--- src/rtl/stopwatch_time_counter.sv ---
// Stopwatch time base: counts generator ticks into BCD MM:SS.CC and owns the
// run/pause, clear and lap-freeze control plus the pulse generator's enable/clear.
module stopwatch_time_counter #(
   parameter bit WRAP    = 1'b1,
   parameter int MIN_MAX = 59
) (
   input  logic       clk,
   input  logic       nrst,
   input  logic       tick,
   input  logic       start_stop,
   input  logic       clear,
   input  logic       lap,
   output logic       gen_ena,
   output logic       gen_clear,
   output logic [3:0] cs_ones,
   output logic [3:0] cs_tens,
   output logic [3:0] s_ones,
   output logic [3:0] s_tens,
   output logic [3:0] m_ones,
   output logic [3:0] m_tens,
   output logic       running,
   output logic       lap_active,
   output logic       overflow
);

   typedef enum logic [1:0] {IDLE, RUN, PAUSED} state_t;

   typedef struct packed {
      logic [3:0] m_tens;
      logic [3:0] m_ones;
      logic [3:0] s_tens;
      logic [3:0] s_ones;
      logic [3:0] cs_tens;
      logic [3:0] cs_ones;
   } bcd_time_t;

   localparam logic [3:0] MM_TENS = 4'(MIN_MAX / 10);
   localparam logic [3:0] MM_ONES = 4'(MIN_MAX % 10);
   localparam bcd_time_t  T_MAX   = {MM_TENS, MM_ONES, 4'd5, 4'd9, 4'd9, 4'd9};

   state_t    state_q, state_d;
   bcd_time_t live_q, live_d;
   bcd_time_t frozen_q, frozen_d;
   logic      lap_active_q, lap_active_d;
   logic      overflow_q, overflow_d;
   logic      gen_ena_q, gen_ena_d;
   logic      gen_clear_q, gen_clear_d;
   logic      cnt, terminal;
   bcd_time_t disp;

   // Full carry ripple in one step; the terminal value is handled by the caller.
   function automatic bcd_time_t bcd_inc(input bcd_time_t t);
      bcd_time_t r;
      r = t;
      if (t.cs_ones != 4'd9) r.cs_ones = t.cs_ones + 4'd1;
      else begin
         r.cs_ones = '0;
         if (t.cs_tens != 4'd9) r.cs_tens = t.cs_tens + 4'd1;
         else begin
            r.cs_tens = '0;
            if (t.s_ones != 4'd9) r.s_ones = t.s_ones + 4'd1;
            else begin
               r.s_ones = '0;
               if (t.s_tens != 4'd5) r.s_tens = t.s_tens + 4'd1;
               else begin
                  r.s_tens = '0;
                  if (t.m_ones != 4'd9) r.m_ones = t.m_ones + 4'd1;
                  else begin
                     r.m_ones = '0;
                     r.m_tens = t.m_tens + 4'd1;
                  end
               end
            end
         end
      end
      return r;
   endfunction

   assign cnt      = (state_q == RUN) && tick && !clear;
   assign terminal = (live_q == T_MAX);

   always_ff @(posedge clk) begin
      if (!nrst) state_q <= IDLE;
      else       state_q <= state_d;
   end

   always_comb begin
      state_d = state_q;
      if (clear) state_d = IDLE;
      else if (start_stop) begin
         case (state_q)
            IDLE:    state_d = RUN;
            RUN:     state_d = PAUSED;
            PAUSED:  state_d = RUN;
            default: state_d = IDLE;
         endcase
      end else if (cnt && terminal && !WRAP) state_d = PAUSED;
   end

   always_comb begin
      running   = (state_q == RUN);
      gen_ena_d = running;
   end

   always_comb begin
      live_d       = live_q;
      frozen_d     = frozen_q;
      lap_active_d = lap_active_q;
      overflow_d   = cnt && terminal;
      gen_clear_d  = clear;
      if (clear) begin
         live_d       = '0;
         frozen_d     = '0;
         lap_active_d = 1'b0;
      end else begin
         if (cnt) begin
            if (!terminal)  live_d = bcd_inc(live_q);
            else if (WRAP)  live_d = '0;
         end
         // Freeze captures the post-tick value so the lap time includes this edge.
         if (lap) begin
            if (lap_active_q) lap_active_d = 1'b0;
            else if (state_q == RUN) begin
               lap_active_d = 1'b1;
               frozen_d     = live_d;
            end
         end
      end
   end

   always_ff @(posedge clk) begin
      if (!nrst) begin
         live_q       <= '0;
         frozen_q     <= '0;
         lap_active_q <= 1'b0;
         overflow_q   <= 1'b0;
         gen_ena_q    <= 1'b0;
         gen_clear_q  <= 1'b0;
      end else begin
         live_q       <= live_d;
         frozen_q     <= frozen_d;
         lap_active_q <= lap_active_d;
         overflow_q   <= overflow_d;
         gen_ena_q    <= gen_ena_d;
         gen_clear_q  <= gen_clear_d;
      end
   end

   // Held in clear for the whole reset so the generator restarts in phase.
   assign gen_clear  = gen_clear_q | ~nrst;
   assign gen_ena    = gen_ena_q;
   assign lap_active = lap_active_q;
   assign overflow   = overflow_q;
   assign disp       = lap_active_q ? frozen_q : live_q;
   assign cs_ones    = disp.cs_ones;
   assign cs_tens    = disp.cs_tens;
   assign s_ones     = disp.s_ones;
   assign s_tens     = disp.s_tens;
   assign m_ones     = disp.m_ones;
   assign m_tens     = disp.m_tens;

endmodule

--- config.mk ---
export PLATFORM = ihp-sg13g2
export DESIGN_NAME = stopwatch_time_counter
export DESIGN_NICKNAME = d
export VERILOG_FILES = /design/src/rtl/stopwatch_time_counter.sv
export SDC_FILE = /design/constraint.sdc
export NUM_CORES = 1
export LEC_CHECK = 0
export ABC_AREA = 1
export ABC_CLOCK_PERIOD_IN_PS = 1500
export CAP_MARGIN = 10
export CORE_ASPECT_RATIO = 0.75
export CORE_MARGIN = 20
export CORE_UTILIZATION = 55
export DETAILED_ROUTE_END_ITERATION = 8
export DONT_BUFFER_PORTS = 1
export GPL_TIMING_DRIVEN = 0
export PLACE_DENSITY = 0.77
export SYNTH_ARGS = -nofsm -noshare
export SYNTH_HDL_FRONTEND = slang
export SYNTH_SLANG_ARGS = --single-unit
--- constraint.sdc ---
create_clock -name clk -period 1.5 [get_ports clk]
set_input_delay 0 -clock clk [delete_from_list [all_inputs] [get_ports clk]]
set_output_delay 0 -clock clk [all_outputs]
set_load 0.03 [all_outputs]
Word-level counts from Yosys, hierarchy flattened

Index checks and enable logic that the tools add are counted.

Reduce and logical (&&, ||, !) cells: 8
$add $sub $neg: 6
Bitwise gates (word level): 3
Equal/unequal tests: 8
Multiplexer cells: 16

Operators by type and width:

| cell                   | count |
|---|---|
| $mux W24               | 3 |
| $add A4 B1 Y4 const B  | 6 |
| $eq A24 B23 Y1 const B | 1 |
| $mux W4                | 6 |
| $mux W20               | 1 |
| $mux W16               | 1 |
| $ne A4 B4 Y1 const B   | 4 |
| $mux W12               | 1 |
| $mux W8                | 1 |
| $ne A4 B3 Y1 const B   | 1 |
| $pmux W2 S2            | 1 |
| $reduce_or A2 Y1       | 2 |
| $logic_and A1 B1 Y1    | 3 |
| $reduce_and A3 Y1      | 1 |
| $eq A2 B1 Y1 const B   | 1 |
| $eq A2 B2 Y1 const B   | 1 |
| $logic_not A2 Y1       | 1 |
| $mux W1                | 2 |
| $not A1 Y1             | 2 |
| $logic_not A1 Y1       | 1 |
| $or A1 B1 Y1           | 1 |

Output and inout port bits: 29
Bits in registers: 54
Input bits: 6

Depth between registers and ports, before layout

Gate-level depths: netlist of the first run.

Word-level depth: 8
Depth in mapped cells: 13

Worst setup path after synthesis of the first run

OpenSTA, ideal clock, no wires.

Path type: reg2reg
Start point: register state_q[0]
End point: register frozen_q[23] (netlist bit)
Path buffers: 0
Slack: -100 ps
Library setup time: 118 ps
Required time: 1382 ps
Arrival time: 1483 ps
Stages on the path, launching flop included: 12
Clock period less this slack: 1600 ps
Cell sequence: dfrbpq_1 nand2_2 nor2_2 nand4_1 nor3_2 nand4_1 nor3_2 nand4_1 nand2_1 nand2_1 nor2b_1 nor2b_1

Longest elaborated chain between the ends: 4
Elaborated cells on any way between the ends: 5
Those cells by class: eq/ne: 1; mux: 1; reduce/logical: 3

Ends and longest elaborated chain:

| item                              | line    | RTL |
|---|---|---|
| start: declaration                | 41      | `state_t state_q, state_d;` |
| start signal: assignment          | 84      | `else state_q <= state_d;` |
| $eq A2 B1 Y1 *                    | 79, 123 |  |
| $logic_and A1 B1 Y1 (2 in series) | 79      | `assign cnt = (state_q == RUN) && tick && !clear;` |
| $mux W24                          | 116     | `if (cnt) begin` |
| end signal: assignment            | 141     | `frozen_q <= frozen_d;` |
| end: declaration                  | 43      | `bcd_time_t frozen_q, frozen_d;` |

Every way passes the cells marked *; elsewhere a longest branch is shown, timed or not.
A chain may end at the register's enable or synchronous reset.

Worst setup path after layout of the first run

Start point: register live_q[3] (netlist bit)
End point: register frozen_q[21] (netlist bit)

Longest elaborated chain between the ends: 4
Elaborated cells on any way between the ends: 5
Those cells by class: eq/ne: 2; mux: 3

Ends and longest elaborated chain:

| item                     | line | RTL |
|---|---|---|
| start: declaration       | 42   | `bcd_time_t live_q, live_d;` |
| start signal: assignment | 140  | `live_q <= live_d;` |
| $ne A4 B4 Y1             | 55   | `if (t.cs_ones != 4'd9) r.cs_ones = t.cs_ones + 4'd1;` |
| $mux W20                 | 55   |  |
| $mux W24 *               | 117  | `if (!terminal) live_d = bcd_inc(live_q);` |
| $mux W24 *               | 116  |  |

Marked as above.

==> metrics.md, run 1 <==
| Metric | Value |
|---|---|
| Vias in the first global route | `approximately 2500` |
| Switching Share | `roughly 14%` |
| Metal3 Use GR | `approximately 13%` |
| Post-synth cell types | `20` |
| Detailed Place HPWL | `7.25 mm` |
| Hold Crit Class | `input port to primary output` |
| Detail Route Antenna Nets | `0` |
| Fin area | `roughly 5900 µm²` |
| Die W | `148 µm` |
| Initial core utilization | `59.2%` |
| Int Pwr | `~2200 µW` |
| DRT Pass-1 Iters | `4` |
| Final setup violation count | `13` |
| Core Area | `8160 µm²` |
| TritonCTS buffer count | `9` |
| FF+latch count, synth | `54` |
| Status | `complete, but fails checks` |
| Routed WL | `9.84 mm` |
| Clk buf depth | `2` |
| Post-route DRC | `0` |
| # nets final | `433` |
| Worst slew pin tran | `0.417 ns` |
| DRT iter0 DRCs | `135` |
| Seq/Total Area, Yosys | `54.8%` |
| Synthesized area | `4830 µm²` |
| PwrDens | `around 450 nW/µm²` |
| Peak Freq | `around 620 MHz` |
| GRT Resource Usage Total | `7.91%` |
| N_diodes | `0` |
| Power consumption | `2620 µW` |
| First-pass GRT wire length | `15.6 mm` |
| Dpl cell area | `5330 µm²` |
| Clock insertion delay at the later pin of the skew report | `0.24 ns` |
| Peak VDD IR | `about 3200 µV` |
| Logic pwr share | `3.3%` |
| CP Data Required Time | `between 1.5 and 2 ns` |
| Max-fanout violation count | `0` |
| Final Hold Vio Count | `0` |
| Mean post-synth cell area | `around 15 µm²` |
| Via density | `5.53` |
| Overflow after GRT | `0` |
| Filler instances | `386` |
| CTS tree | `built` |
| Initial antenna violation count | `0` |
| Final worst-path cycle share | `108%` |
| Count leader, synth | `dfrbpq_1` |
| Seq pwr share | `roughly 75%` |
| Dpl ws | `-0.542 ns` |
| WS Path Type | `flop to flop` |
| Port bufs | `0` |
| Grt peak-use layer | `Metal2` |
| H-tree depth | `3` |
| Io pins | `35` |
| Final critical-path required period | `around 1.6 ns` |
| Synth top area share | `between 50% and 60%` |
| Row cnt | `20` |
| Synth top area cells | `dfrbpq_1, o21ai_1, nand2_1` |
| Final WS setup | `-0.117 ns` |
| Static Leak | `0.168 µW` |
| GP Congestion | `0.474` |
| Tap Count | `0` |
| Worst-path clk slew | `roughly 0.050 ns` |
| Die height | `approximately 120 µm` |
| Metal2 global-route usage | `about a fifth` |
| Num Clock Sinks | `54` |
| Top FF cell, synth | `dfrbpq_1` |
| Crit start category | `flop` |
| Die area | `between 15000 and 20000 µm²` |
| Crit path DAT | `between 1.5 and 2 ns` |
| Max Clock Skew | `around 0.0079 ns` |
| Failing checks | `setup timing` |
| Share of cells above drive strength 1 | `about a tenth` |
| Vias | `2388` |
| Largest area contributor in the netlist | `dfrbpq_1` |
| Synth-to-layout area growth | `21.2%` |
| Wire per inst | `about 23 µm` |
| Largest net degree at the start of global routing | `9` |
| Worst setup EP type | `flop` |
| Ys Warns | `1` |
| Unrepaired setup endpoints after global routing | `true` |
| Net Sw Power | `376 µW` |
| Worst hold margin | `0.120 ns` |
| Max_cap viols | `0` |
| Clock power frac | `21.8%` |
| Root buf cell | `buf_4` |
| Total negative setup slack | `-0.882 ns` |
| Post-synth top cells | `dfrbpq_1, o21ai_1, nand2_1` |
| Slew Viols, Final | `0` |
| Metal4 Use GR | `0%` |
| Max-slew headroom | `83.4%` |
| Crit path max fanout | `5` |
| Post-Syn Instances | `319` |
## layout by cell type (no fill, tap or decap), drive strengths merged
master / Yosys / routed
a21oi: 33 / 33
buf: 15 / 68
dfrbpq: 54 / 54
dlygate4sd3: 0 / 5
inv: 40 / 42
mux2: 1 / 1
nand2: 44 / 44
nand2b: 2 / 2
nand3: 14 / 14
nand3b: 2 / 2
nand4: 3 / 3
nor2: 37 / 37
nor2b: 3 / 3
nor3: 9 / 9
o21ai: 53 / 53
tiehi: 1 / 54
xnor2: 8 / 8
## worst paths after layout
path	start	endpoint	slack [ns]	cells past startpoint
setup / recovery	live_q[3]$_SDFF_PP0_	frozen_q[21]$_SDFFE_PP0P_	-0.12	12
hold / removal	nrst	gen_clear	0.12	1
setup reg to reg	live_q[3]$_SDFF_PP0_	frozen_q[21]$_SDFFE_PP0P_	-0.12	12
hold reg to reg	frozen_q[8]$_SDFFE_PP0P_	frozen_q[8]$_SDFFE_PP0P_	0.34	2
## state kept, by name (all words and copies together), names as in the netlist
name,cells
frozen_q,24
gen_clear_q,1
gen_ena,1
lap_active,1
live_q,24
overflow,1
state_q,2
## routing by layer
layer | part of all wire [%] | vias to the layer above | wire length [µm]
Metal4 | 3.1 | 0 | 304
Metal1 | - | 1249 | -
Metal2 | 53 | 1069 | 5220
Metal3 | 44 | 70 | 4310
Metal5 | 0 | - | 0
## kinds of logic (layout without fill, tap and decap cells)
family,after synthesis,count (layout),synth area share [%]
AOI/OAI and AO/OA,86,86,16.2
and+or+nand+nor,114,114,19.3
buffers and inverters,55,115,6.84
other,1,54,0.150
muxes,1,1,0.376
DFF,54,54,54.8
xor gates and xnor gates,8,8,2.40
## power by group through the flow
stage	clock [µW]	combinational (µW)	sequential [µW]
6_report	570	86.2	1960
5_1_grt	634	96.6	1960
4_1_cts	583	82.1	1960
3_5_place_dp	0	69.8	1990
3_3_place_gp	0	62.9	1990
2_1_floorplan	0	48.5	1990
## final cells by class
| class | count | area, µm² | area share, % |
|---|---|---|---|
| plain buffers | 15 | 111 | 1.89 |
| clock buffers | 14 | 167 | 2.85 |
| clock inverters | 2 | 10.9 | 0.186 |
| inverters | 40 | 229 | 3.90 |
| multi-input cells | 209 | 1890 | 32.4 |
| flip-flops and latches | 54 | 2650 | 45.3 |
| tie cells | 54 | 392 | 6.69 |
| repair buffers | 44 | 399 | 6.82 |
## worst max-delay path, stage by stage (launching register included)
cell      delay, ns
dfrbpq_2       0.21
inv_4          0.03
nor3_2         0.11
nand4_1        0.20
nor3_2         0.14
nand4_1        0.12
buf_4          0.11
nor3_2         0.16
nand2_2        0.11
buf_4          0.10
nor3_2         0.07
a21oi_2        0.06
a21oi_2        0.07
## what timing repair did
item / 4_1_cts / 5_1_grt
pin swaps: 14 / 15
hold buffers: 5 / 0
setup buffers: 22 / 7
endpoints found under the hold margin: 10 / 0
resized for setup: 10 / 15
setup endpoints to repair: 40 / 48
## through the flow
step | util (%) | instances
3_5_place_dp | 65.2 | 387
4_1_cts | 70.7 | 430
3_3_place_gp | 63.9 | 372
6_report | 71.7 | 432
2_1_floorplan | - | 372
5_1_grt | 71.7 | 432
(Power assumes the default switching activity.)
==> inputs of run 2 (changes only) <==
Settings changed: ABC_CLOCK_PERIOD_IN_PS 1500 to 1820, CORE_UTILIZATION 55 to 61, PLACE_DENSITY 0.77 to 0.81.
Clock period 1.5 ns to 1.82 ns, I/O delays scaled along.
==> run 2 against run 1 <==
  * The flow now finishes without violations
  * Clock skew about the same
  * Register-to-register slack better by 0.16 ns
  * Utilization up 6.2 points
  * Sequential power down 17%
  * Clock power down 24%
  * Combinational power down 16%
  * Critical path depth up 2
  * Hold slack worse by 0.013 ns
  * Sequential share of layout area up 0.97 points
  * Setup slack better by 0.16 ns
  * Critical endpoint is now frozen_q[23]$_SDFFE_PP0P_
==> metrics.md, run 2 (synthesis gave the netlist of run 1 again) <==
| Metric | Value |
|---|---|
| WS Path Type | `flop to flop (unchanged)` |
| Peak Freq | `564 MHz (was 618 MHz)` |
| Max Clock Skew | `0.00829 ns (was 0.00787 ns)` |
| CTS tree | `built (unchanged)` |
| Io pins | `35 (unchanged)` |
| CP Data Required Time | `1.95 ns (was 1.62 ns)` |
| Crit path DAT | `1.90 ns (was 1.74 ns)` |
| Vias in the first global route | `2329 (was 2472)` |
| Row cnt | `19 (was 20)` |
| Worst setup EP type | `flop (unchanged)` |
| CP Cell Sequence | `inv_2 -> nand2_2 -> nor2_2 -> nand4_1 -> buf_2 -> nor3_2 -> nand4_1 -> buf_2 -> nor3_2 -> nand4_1 -> nand2_2 -> nand2_2 -> nor2b_1 -> nor2b_1 (was inv_4 -> nor3_2 -> nand4_1 -> nor3_2 -> nand4_1 -> buf_4 -> nor3_2 -> nand2_2 -> buf_4 -> nor3_2 -> a21oi_2 -> a21oi_2)` |
| # nets final | `426 (was 433)` |
| Largest net degree at the start of global routing | `9 (unchanged)` |
| Worst slew pin tran | `0.403 ns (was 0.417 ns)` |
| Worst hold margin | `0.107 ns (was 0.120 ns)` |
| Num Clock Sinks | `54 (unchanged)` |
| Slowest-stage cell, CP | `nand4_1 (was dfrbpq_2)` |
| Final Hold Vio Count | `0 (unchanged)` |
| GP Congestion | `0.481 (was 0.474)` |
| GRT Resource Usage Total | `7.84% (was 7.91%)` |
| Initial antenna violation count | `0 (unchanged)` |
| N_diodes | `0 (unchanged)` |
| Share of cells above drive strength 1 | `7.38% (was 9.72%)` |
| Status | `finished clean (was complete, but fails checks)` |
| Core Area | `7340 µm² (was 8160 µm²)` |
| Max-slew headroom | `83.9% (was 83.4%)` |
| Die height | `117 µm (was 121 µm)` |
| Post-layout util | `78.0% (was 71.7%)` |
| Final critical-path required period | `1.77 ns (was 1.62 ns)` |
| Port bufs | `0 (unchanged)` |
| PwrDens | `371 nW/µm² (was 447 nW/µm²)` |
| Clock insertion delay at the later pin of the skew report | `0.24 ns (about the same)` |
| Root buf cell | `buf_4 (unchanged)` |
| Wire per inst | `23.1 µm (was 22.8 µm)` |
| Synth-to-layout area growth | `18.5% (was 21.2%)` |
| Vias | `2402 (was 2388)` |
| First-pass GRT wire length | `14.6 mm (was 15.6 mm)` |
| Final setup violation count | `0 (was 13)` |
| Initial core utilization | `65.8% (was 59.2%)` |
| Clk buf depth | `2 (unchanged)` |
| Die W | `143 µm (was 148 µm)` |
| Tap Count | `0 (unchanged)` |
| DRT Pass-1 Iters | `4 (unchanged)` |
| Max_cap viols | `0 (unchanged)` |
| Hold Crit Class | `input port to primary output (unchanged)` |
| Die area | `16700 µm² (was 18000 µm²)` |
| Detailed Place HPWL | `7.10 mm (was 7.25 mm)` |
| Max-fanout violation count | `0 (unchanged)` |
| Crit start category | `flop (unchanged)` |
| Final WS setup | `0.0462 ns (was -0.117 ns)` |
| Slew Viols, Final | `0 (unchanged)` |
| Commonest cells after routing, fill and taps aside | `tiehi, o21ai_1, dfrbpq_1 (was tiehi, o21ai_1, buf_1)` |
| Routed WL | `9.71 mm (was 9.84 mm)` |
| Dpl ws | `-0.286 ns (was -0.542 ns)` |
| Unrepaired setup endpoints after global routing | `true (unchanged)` |
| Peak VDD IR | `6540 µV (was 3210 µV)` |
| TritonCTS buffer count | `9 (unchanged)` |
| Crit path max fanout | `5 (unchanged)` |
| CP bufs+invs | `3 (unchanged)` |
| Overflow after GRT | `0 (unchanged)` |
| Worst path max stage delay | `0.23 ns (was 0.21 ns)` |
| H-tree depth | `3 (unchanged)` |
| Worst-path clk slew | `0.05 ns (about the same)` |
| Static Leak | `0.129 µW (was 0.168 µW)` |
| Post-layout instance count excluding filler cells | `420 (was 432)` |
| Cell family with most CP delay | `simple AND/OR/NAND/NOR gates (unchanged)` |
| Commonest non-fill, non-tap cell in the layout | `tiehi (unchanged)` |
| Top Registers | `frozen_q (24), live_q (24), state_q (2) (unchanged)` |
| Power consumption | `2120 µW (was 2620 µW)` |
| Final worst-path cycle share | `97.5% (was 108%)` |
| Via density | `5.72 (was 5.53)` |
| Detail Route Antenna Nets | `0 (unchanged)` |
| DRT iter0 DRCs | `133 (was 135)` |
| Post-route DRC | `0 (unchanged)` |
| Placed cell count | `387 (unchanged)` |
-- run 2: worst register-to-register path, stage delays in order (launching register included) --
cell,delay [ns]
dfrbpq_2,0.19
inv_2,0.03
nand2_2,0.07
nor2_2,0.10
nand4_1,0.11
buf_2,0.12
nor3_2,0.14
nand4_1,0.11
buf_2,0.12
nor3_2,0.19
nand4_1,0.23
nand2_2,0.08
nand2_2,0.07
nor2b_1,0.06
nor2b_1,0.04
-- run 2: final cells by class --
cell class                 instances  area [µm²]
inverter                          40         223
clock inverter                     2        10.9
clock buffer                       9         131
sequential                        54        2650
buffer                            15         109
multi-input combinational        209        1880
tie                               54         392
fill                             305        1620
timing repair buffer              37         330
-- run 2: worst paths after layout --
check | start | to | slack (ns) | cells past startpoint
hold / removal | nrst | gen_clear | 0.11 | 1
hold reg to reg | frozen_q[16]$_SDFFE_PP0P_ | frozen_q[16]$_SDFFE_PP0P_ | 0.34 | 2
setup reg to reg | state_q[1]$_SDFFE_PP0P_ | frozen_q[23]$_SDFFE_PP0P_ | 0.05 | 14
setup / recovery | state_q[1]$_SDFFE_PP0P_ | frozen_q[23]$_SDFFE_PP0P_ | 0.05 | 14
-- run 2: metal layers --
metal | global-route usage [%] | routed length, µm
Metal3 | 13.3 | 4250
Metal4 | 0 | 541
Metal5 | 0 | 35
Metal2 | 18.6 | 4880
-- run 2: timing repair --
action,4_1_cts,5_1_grt
endpoints found under the hold margin,12,0
resized for setup,0,11
pin swaps,2,13
setup buffers,4,12
setup endpoints to repair,14,12
hold buffers,6,0
-- run 2: per-stage QoR --
step	TNS (ns)	cell area, µm²
3_5_place_dp	-1.98	5320
4_1_cts	0	5600
2_1_floorplan	0	5210
5_1_grt	-0.542	5720
6_report	0	5720
3_3_place_gp	-1.05	5210
-- run 2: report_power, final --
part	internal [µW]	switching, µW	total [µW]
logic	19.9	52.0	72.0
clock network	186	247	432
registers	1610	4.96	1620
total	1820	304	2120
==> inputs of run 3 (changes only) <==
Settings changed: CORE_ASPECT_RATIO 0.75 to unset.
==> run 3 against run 2 <==
  * Global-route usage rose by 0.17 points
  * Clock power increased by 2%
  * Final area decreased by 0.63%
  * First-iteration DRC count decreased by 11%
  * Hold slack gained 0.0058 ns
  * Combinational power fell by 2.9%
  * Critical path type unchanged
  * Maximum frequency is 3.7% higher
==> metrics.md, run 3 (synthesis gave the netlist of run 1 again) <==
| Metric | Value |
|---|---|
| Die W | `129 µm (was 143 µm)` |
| WS Path Type | `flop to flop (unchanged)` |
| PwrDens | `374 nW/µm² (was 371 nW/µm²)` |
| Int Pwr | `1820 µW (about the same)` |
| Hold Crit Class | `input port to primary output (unchanged)` |
| Commonest cells after routing, fill and taps aside | `tiehi, o21ai_1, dfrbpq_1 (unchanged)` |
| Die height | `129 µm (was 117 µm)` |
| Overflow after GRT | `0 (unchanged)` |
| DRT Pass-1 Iters | `4 (unchanged)` |
| Initial core utilization | `65.4% (was 65.8%)` |
| First-pass GRT wire length | `14.6 mm (about the same)` |
| Post-route DRC | `0 (unchanged)` |
| Wire per inst | `22.7 µm (was 23.1 µm)` |
| WL Metal3 | `3.90 mm (was 4.25 mm)` |
| Worst setup EP type | `flop (unchanged)` |
| Static Leak | `0.130 µW (was 0.129 µW)` |
| CTS tree | `built (unchanged)` |
| Power consumption | `2130 µW (was 2120 µW)` |
| Status | `finished clean (unchanged)` |
| Crit path max fanout | `4 (was 5)` |
| N_diodes | `0 (unchanged)` |
| Worst hold margin | `0.113 ns (was 0.107 ns)` |
| Max-fanout violation count | `0 (unchanged)` |
| Dpl ws | `-0.255 ns (was -0.286 ns)` |
| Clock insertion delay at the later pin of the skew report | `0.23 ns (was 0.24 ns)` |
| Peak VDD IR | `4440 µV (was 6540 µV)` |
| Row cnt | `22 (was 19)` |
| Crit start category | `flop (unchanged)` |
| GP Congestion | `0.483 (was 0.481)` |
| Clk buf depth | `2 (unchanged)` |
| Net Sw Power | `309 µW (was 304 µW)` |
| Vias in the first global route | `2309 (was 2329)` |
| Final setup violation count | `0 (unchanged)` |
| Die area | `16600 µm² (was 16700 µm²)` |
| Max_cap viols | `0 (unchanged)` |
| Final worst-path cycle share | `94.0% (was 97.5%)` |
| DR WL Metal4 | `562 µm (was 541 µm)` |
| Commonest non-fill, non-tap cell in the layout | `tiehi (unchanged)` |
| H-tree depth | `3 (unchanged)` |
| Io pins | `35 (unchanged)` |
| Initial antenna violation count | `0 (unchanged)` |
| Largest net degree at the start of global routing | `9 (unchanged)` |
| Tap Count | `0 (unchanged)` |
| TritonCTS buffer count | `9 (unchanged)` |
| Dpl cell area | `5320 µm² (unchanged)` |
| CP Data Required Time | `1.95 ns (about the same)` |
| Detailed Place HPWL | `7.13 mm (was 7.10 mm)` |
| Fin area | `5690 µm² (was 5720 µm²)` |
| Logic pwr share | `3.3% (was 3.4%)` |
| Crit path DAT | `1.84 ns (was 1.90 ns)` |
| Clock power frac | `20.6% (was 20.4%)` |
| Max Clock Skew | `0.00687 ns (was 0.00829 ns)` |
| Worst-path clk slew | `0.05 ns (about the same)` |
| Num Clock Sinks | `54 (unchanged)` |
| WL Metal2 | `5.06 mm (was 4.88 mm)` |
| Slew Viols, Final | `0 (unchanged)` |
| Peak Freq | `584 MHz (was 564 MHz)` |
| GRT Resource Usage Total | `8.01% (was 7.84%)` |
| Max-slew headroom | `84.2% (was 83.9%)` |
| Switching Share | `14.5% (was 14.3%)` |
| Core Area | `7380 µm² (was 7340 µm²)` |
| Share of cells above drive strength 1 | `5.95% (was 7.38%)` |
| Top Registers | `frozen_q (24), live_q (24), state_q (2) (unchanged)` |
| # nets final | `426 (unchanged)` |
| Post-layout util | `77.0% (was 78.0%)` |
| Port bufs | `0 (unchanged)` |
| Detail Route Antenna Nets | `0 (unchanged)` |
| Final critical-path required period | `1.71 ns (was 1.77 ns)` |
| Seq pwr share | `76.1% (was 76.2%)` |
| Via density | `5.62 (was 5.72)` |
| Vias | `2362 (was 2402)` |
| Worst slew pin tran | `0.395 ns (was 0.403 ns)` |
| Synth-to-layout area growth | `17.8% (was 18.5%)` |
| Final WS setup | `0.109 ns (was 0.0462 ns)` |
| Final Hold Vio Count | `0 (unchanged)` |
| DRT iter0 DRCs | `118 (was 133)` |
| Root buf cell | `buf_4 (unchanged)` |
| Routed WL | `9.52 mm (was 9.71 mm)` |
==> run 3: final timing paths <==
check / from / end / slack (ns) / depth (start not counted)
hold reg to reg: state_q[0]$_SDFFE_PP0P_ / state_q[0]$_SDFFE_PP0P_ / 0.33 / 2
hold / removal: nrst / gen_clear / 0.11 / 1
setup reg to reg: state_q[0]$_SDFFE_PP0P_ / frozen_q[23]$_SDFFE_PP0P_ / 0.11 / 13
setup / recovery: state_q[0]$_SDFFE_PP0P_ / frozen_q[23]$_SDFFE_PP0P_ / 0.11 / 13
==> run 3: per-stage QoR <==
stage,cells,setup TNS (ns)
2_1_floorplan,372,0
3_3_place_gp,372,-1.07
3_5_place_dp,387,-1.54
4_1_cts,407,0
5_1_grt,420,-0.0490
6_report,420,0
==> run 3: cell type report <==
cell class | instances | area, µm²
Buffer | 15 | 109
Clock buffer | 9 | 131
Clock inverter | 2 | 10.9
Fill cell | 335 | 1700
Inverter | 40 | 223
Multi-Input combinational cell | 209 | 1850
Sequential cell | 54 | 2650
Tie cell | 54 | 392
Timing Repair Buffer | 37 | 318
==> run 3: repair_timing <==
item | in CTS | in global routing
setup buffers | 4 | 13
hold endpoints to repair | 11 | 0
endpoints found under the setup margin | 13 | 11
pin swaps | 2 | 9
hold buffers | 5 | 0
resized for setup | 0 | 6
==> run 3: power groups by stage <==
stage	clock (µW)	sequential [µW]	combinational (µW)
6_report	439	1620	69.9
5_1_grt	483	1620	77.7
4_1_cts	447	1620	65.6
3_5_place_dp	0	1640	58.2
3_3_place_gp	0	1640	51.4
2_1_floorplan	0	1640	39.9
==> run 3: critical path, cell delays in order, from the launching register on <==
cell and delay (ns):
dfrbpq_1 0.21, nand2_2 0.10, nor2_2 0.08, nand4_1 0.10, buf_2 0.11, nor3_2 0.15, nand4_1 0.12, buf_2 0.13
nor3_2 0.17, nand4_1 0.20, nand2_1 0.10, nand2_2 0.05, nor2b_1 0.06, nor2b_1 0.04
==> run 3: per-layer routing <==
metal | part of all wire, % | global-route usage [%]
Metal5 | 0 | 0
Metal4 | 5.9 | 0
Metal3 | 41 | 11.6
Metal2 | 53 | 21.7
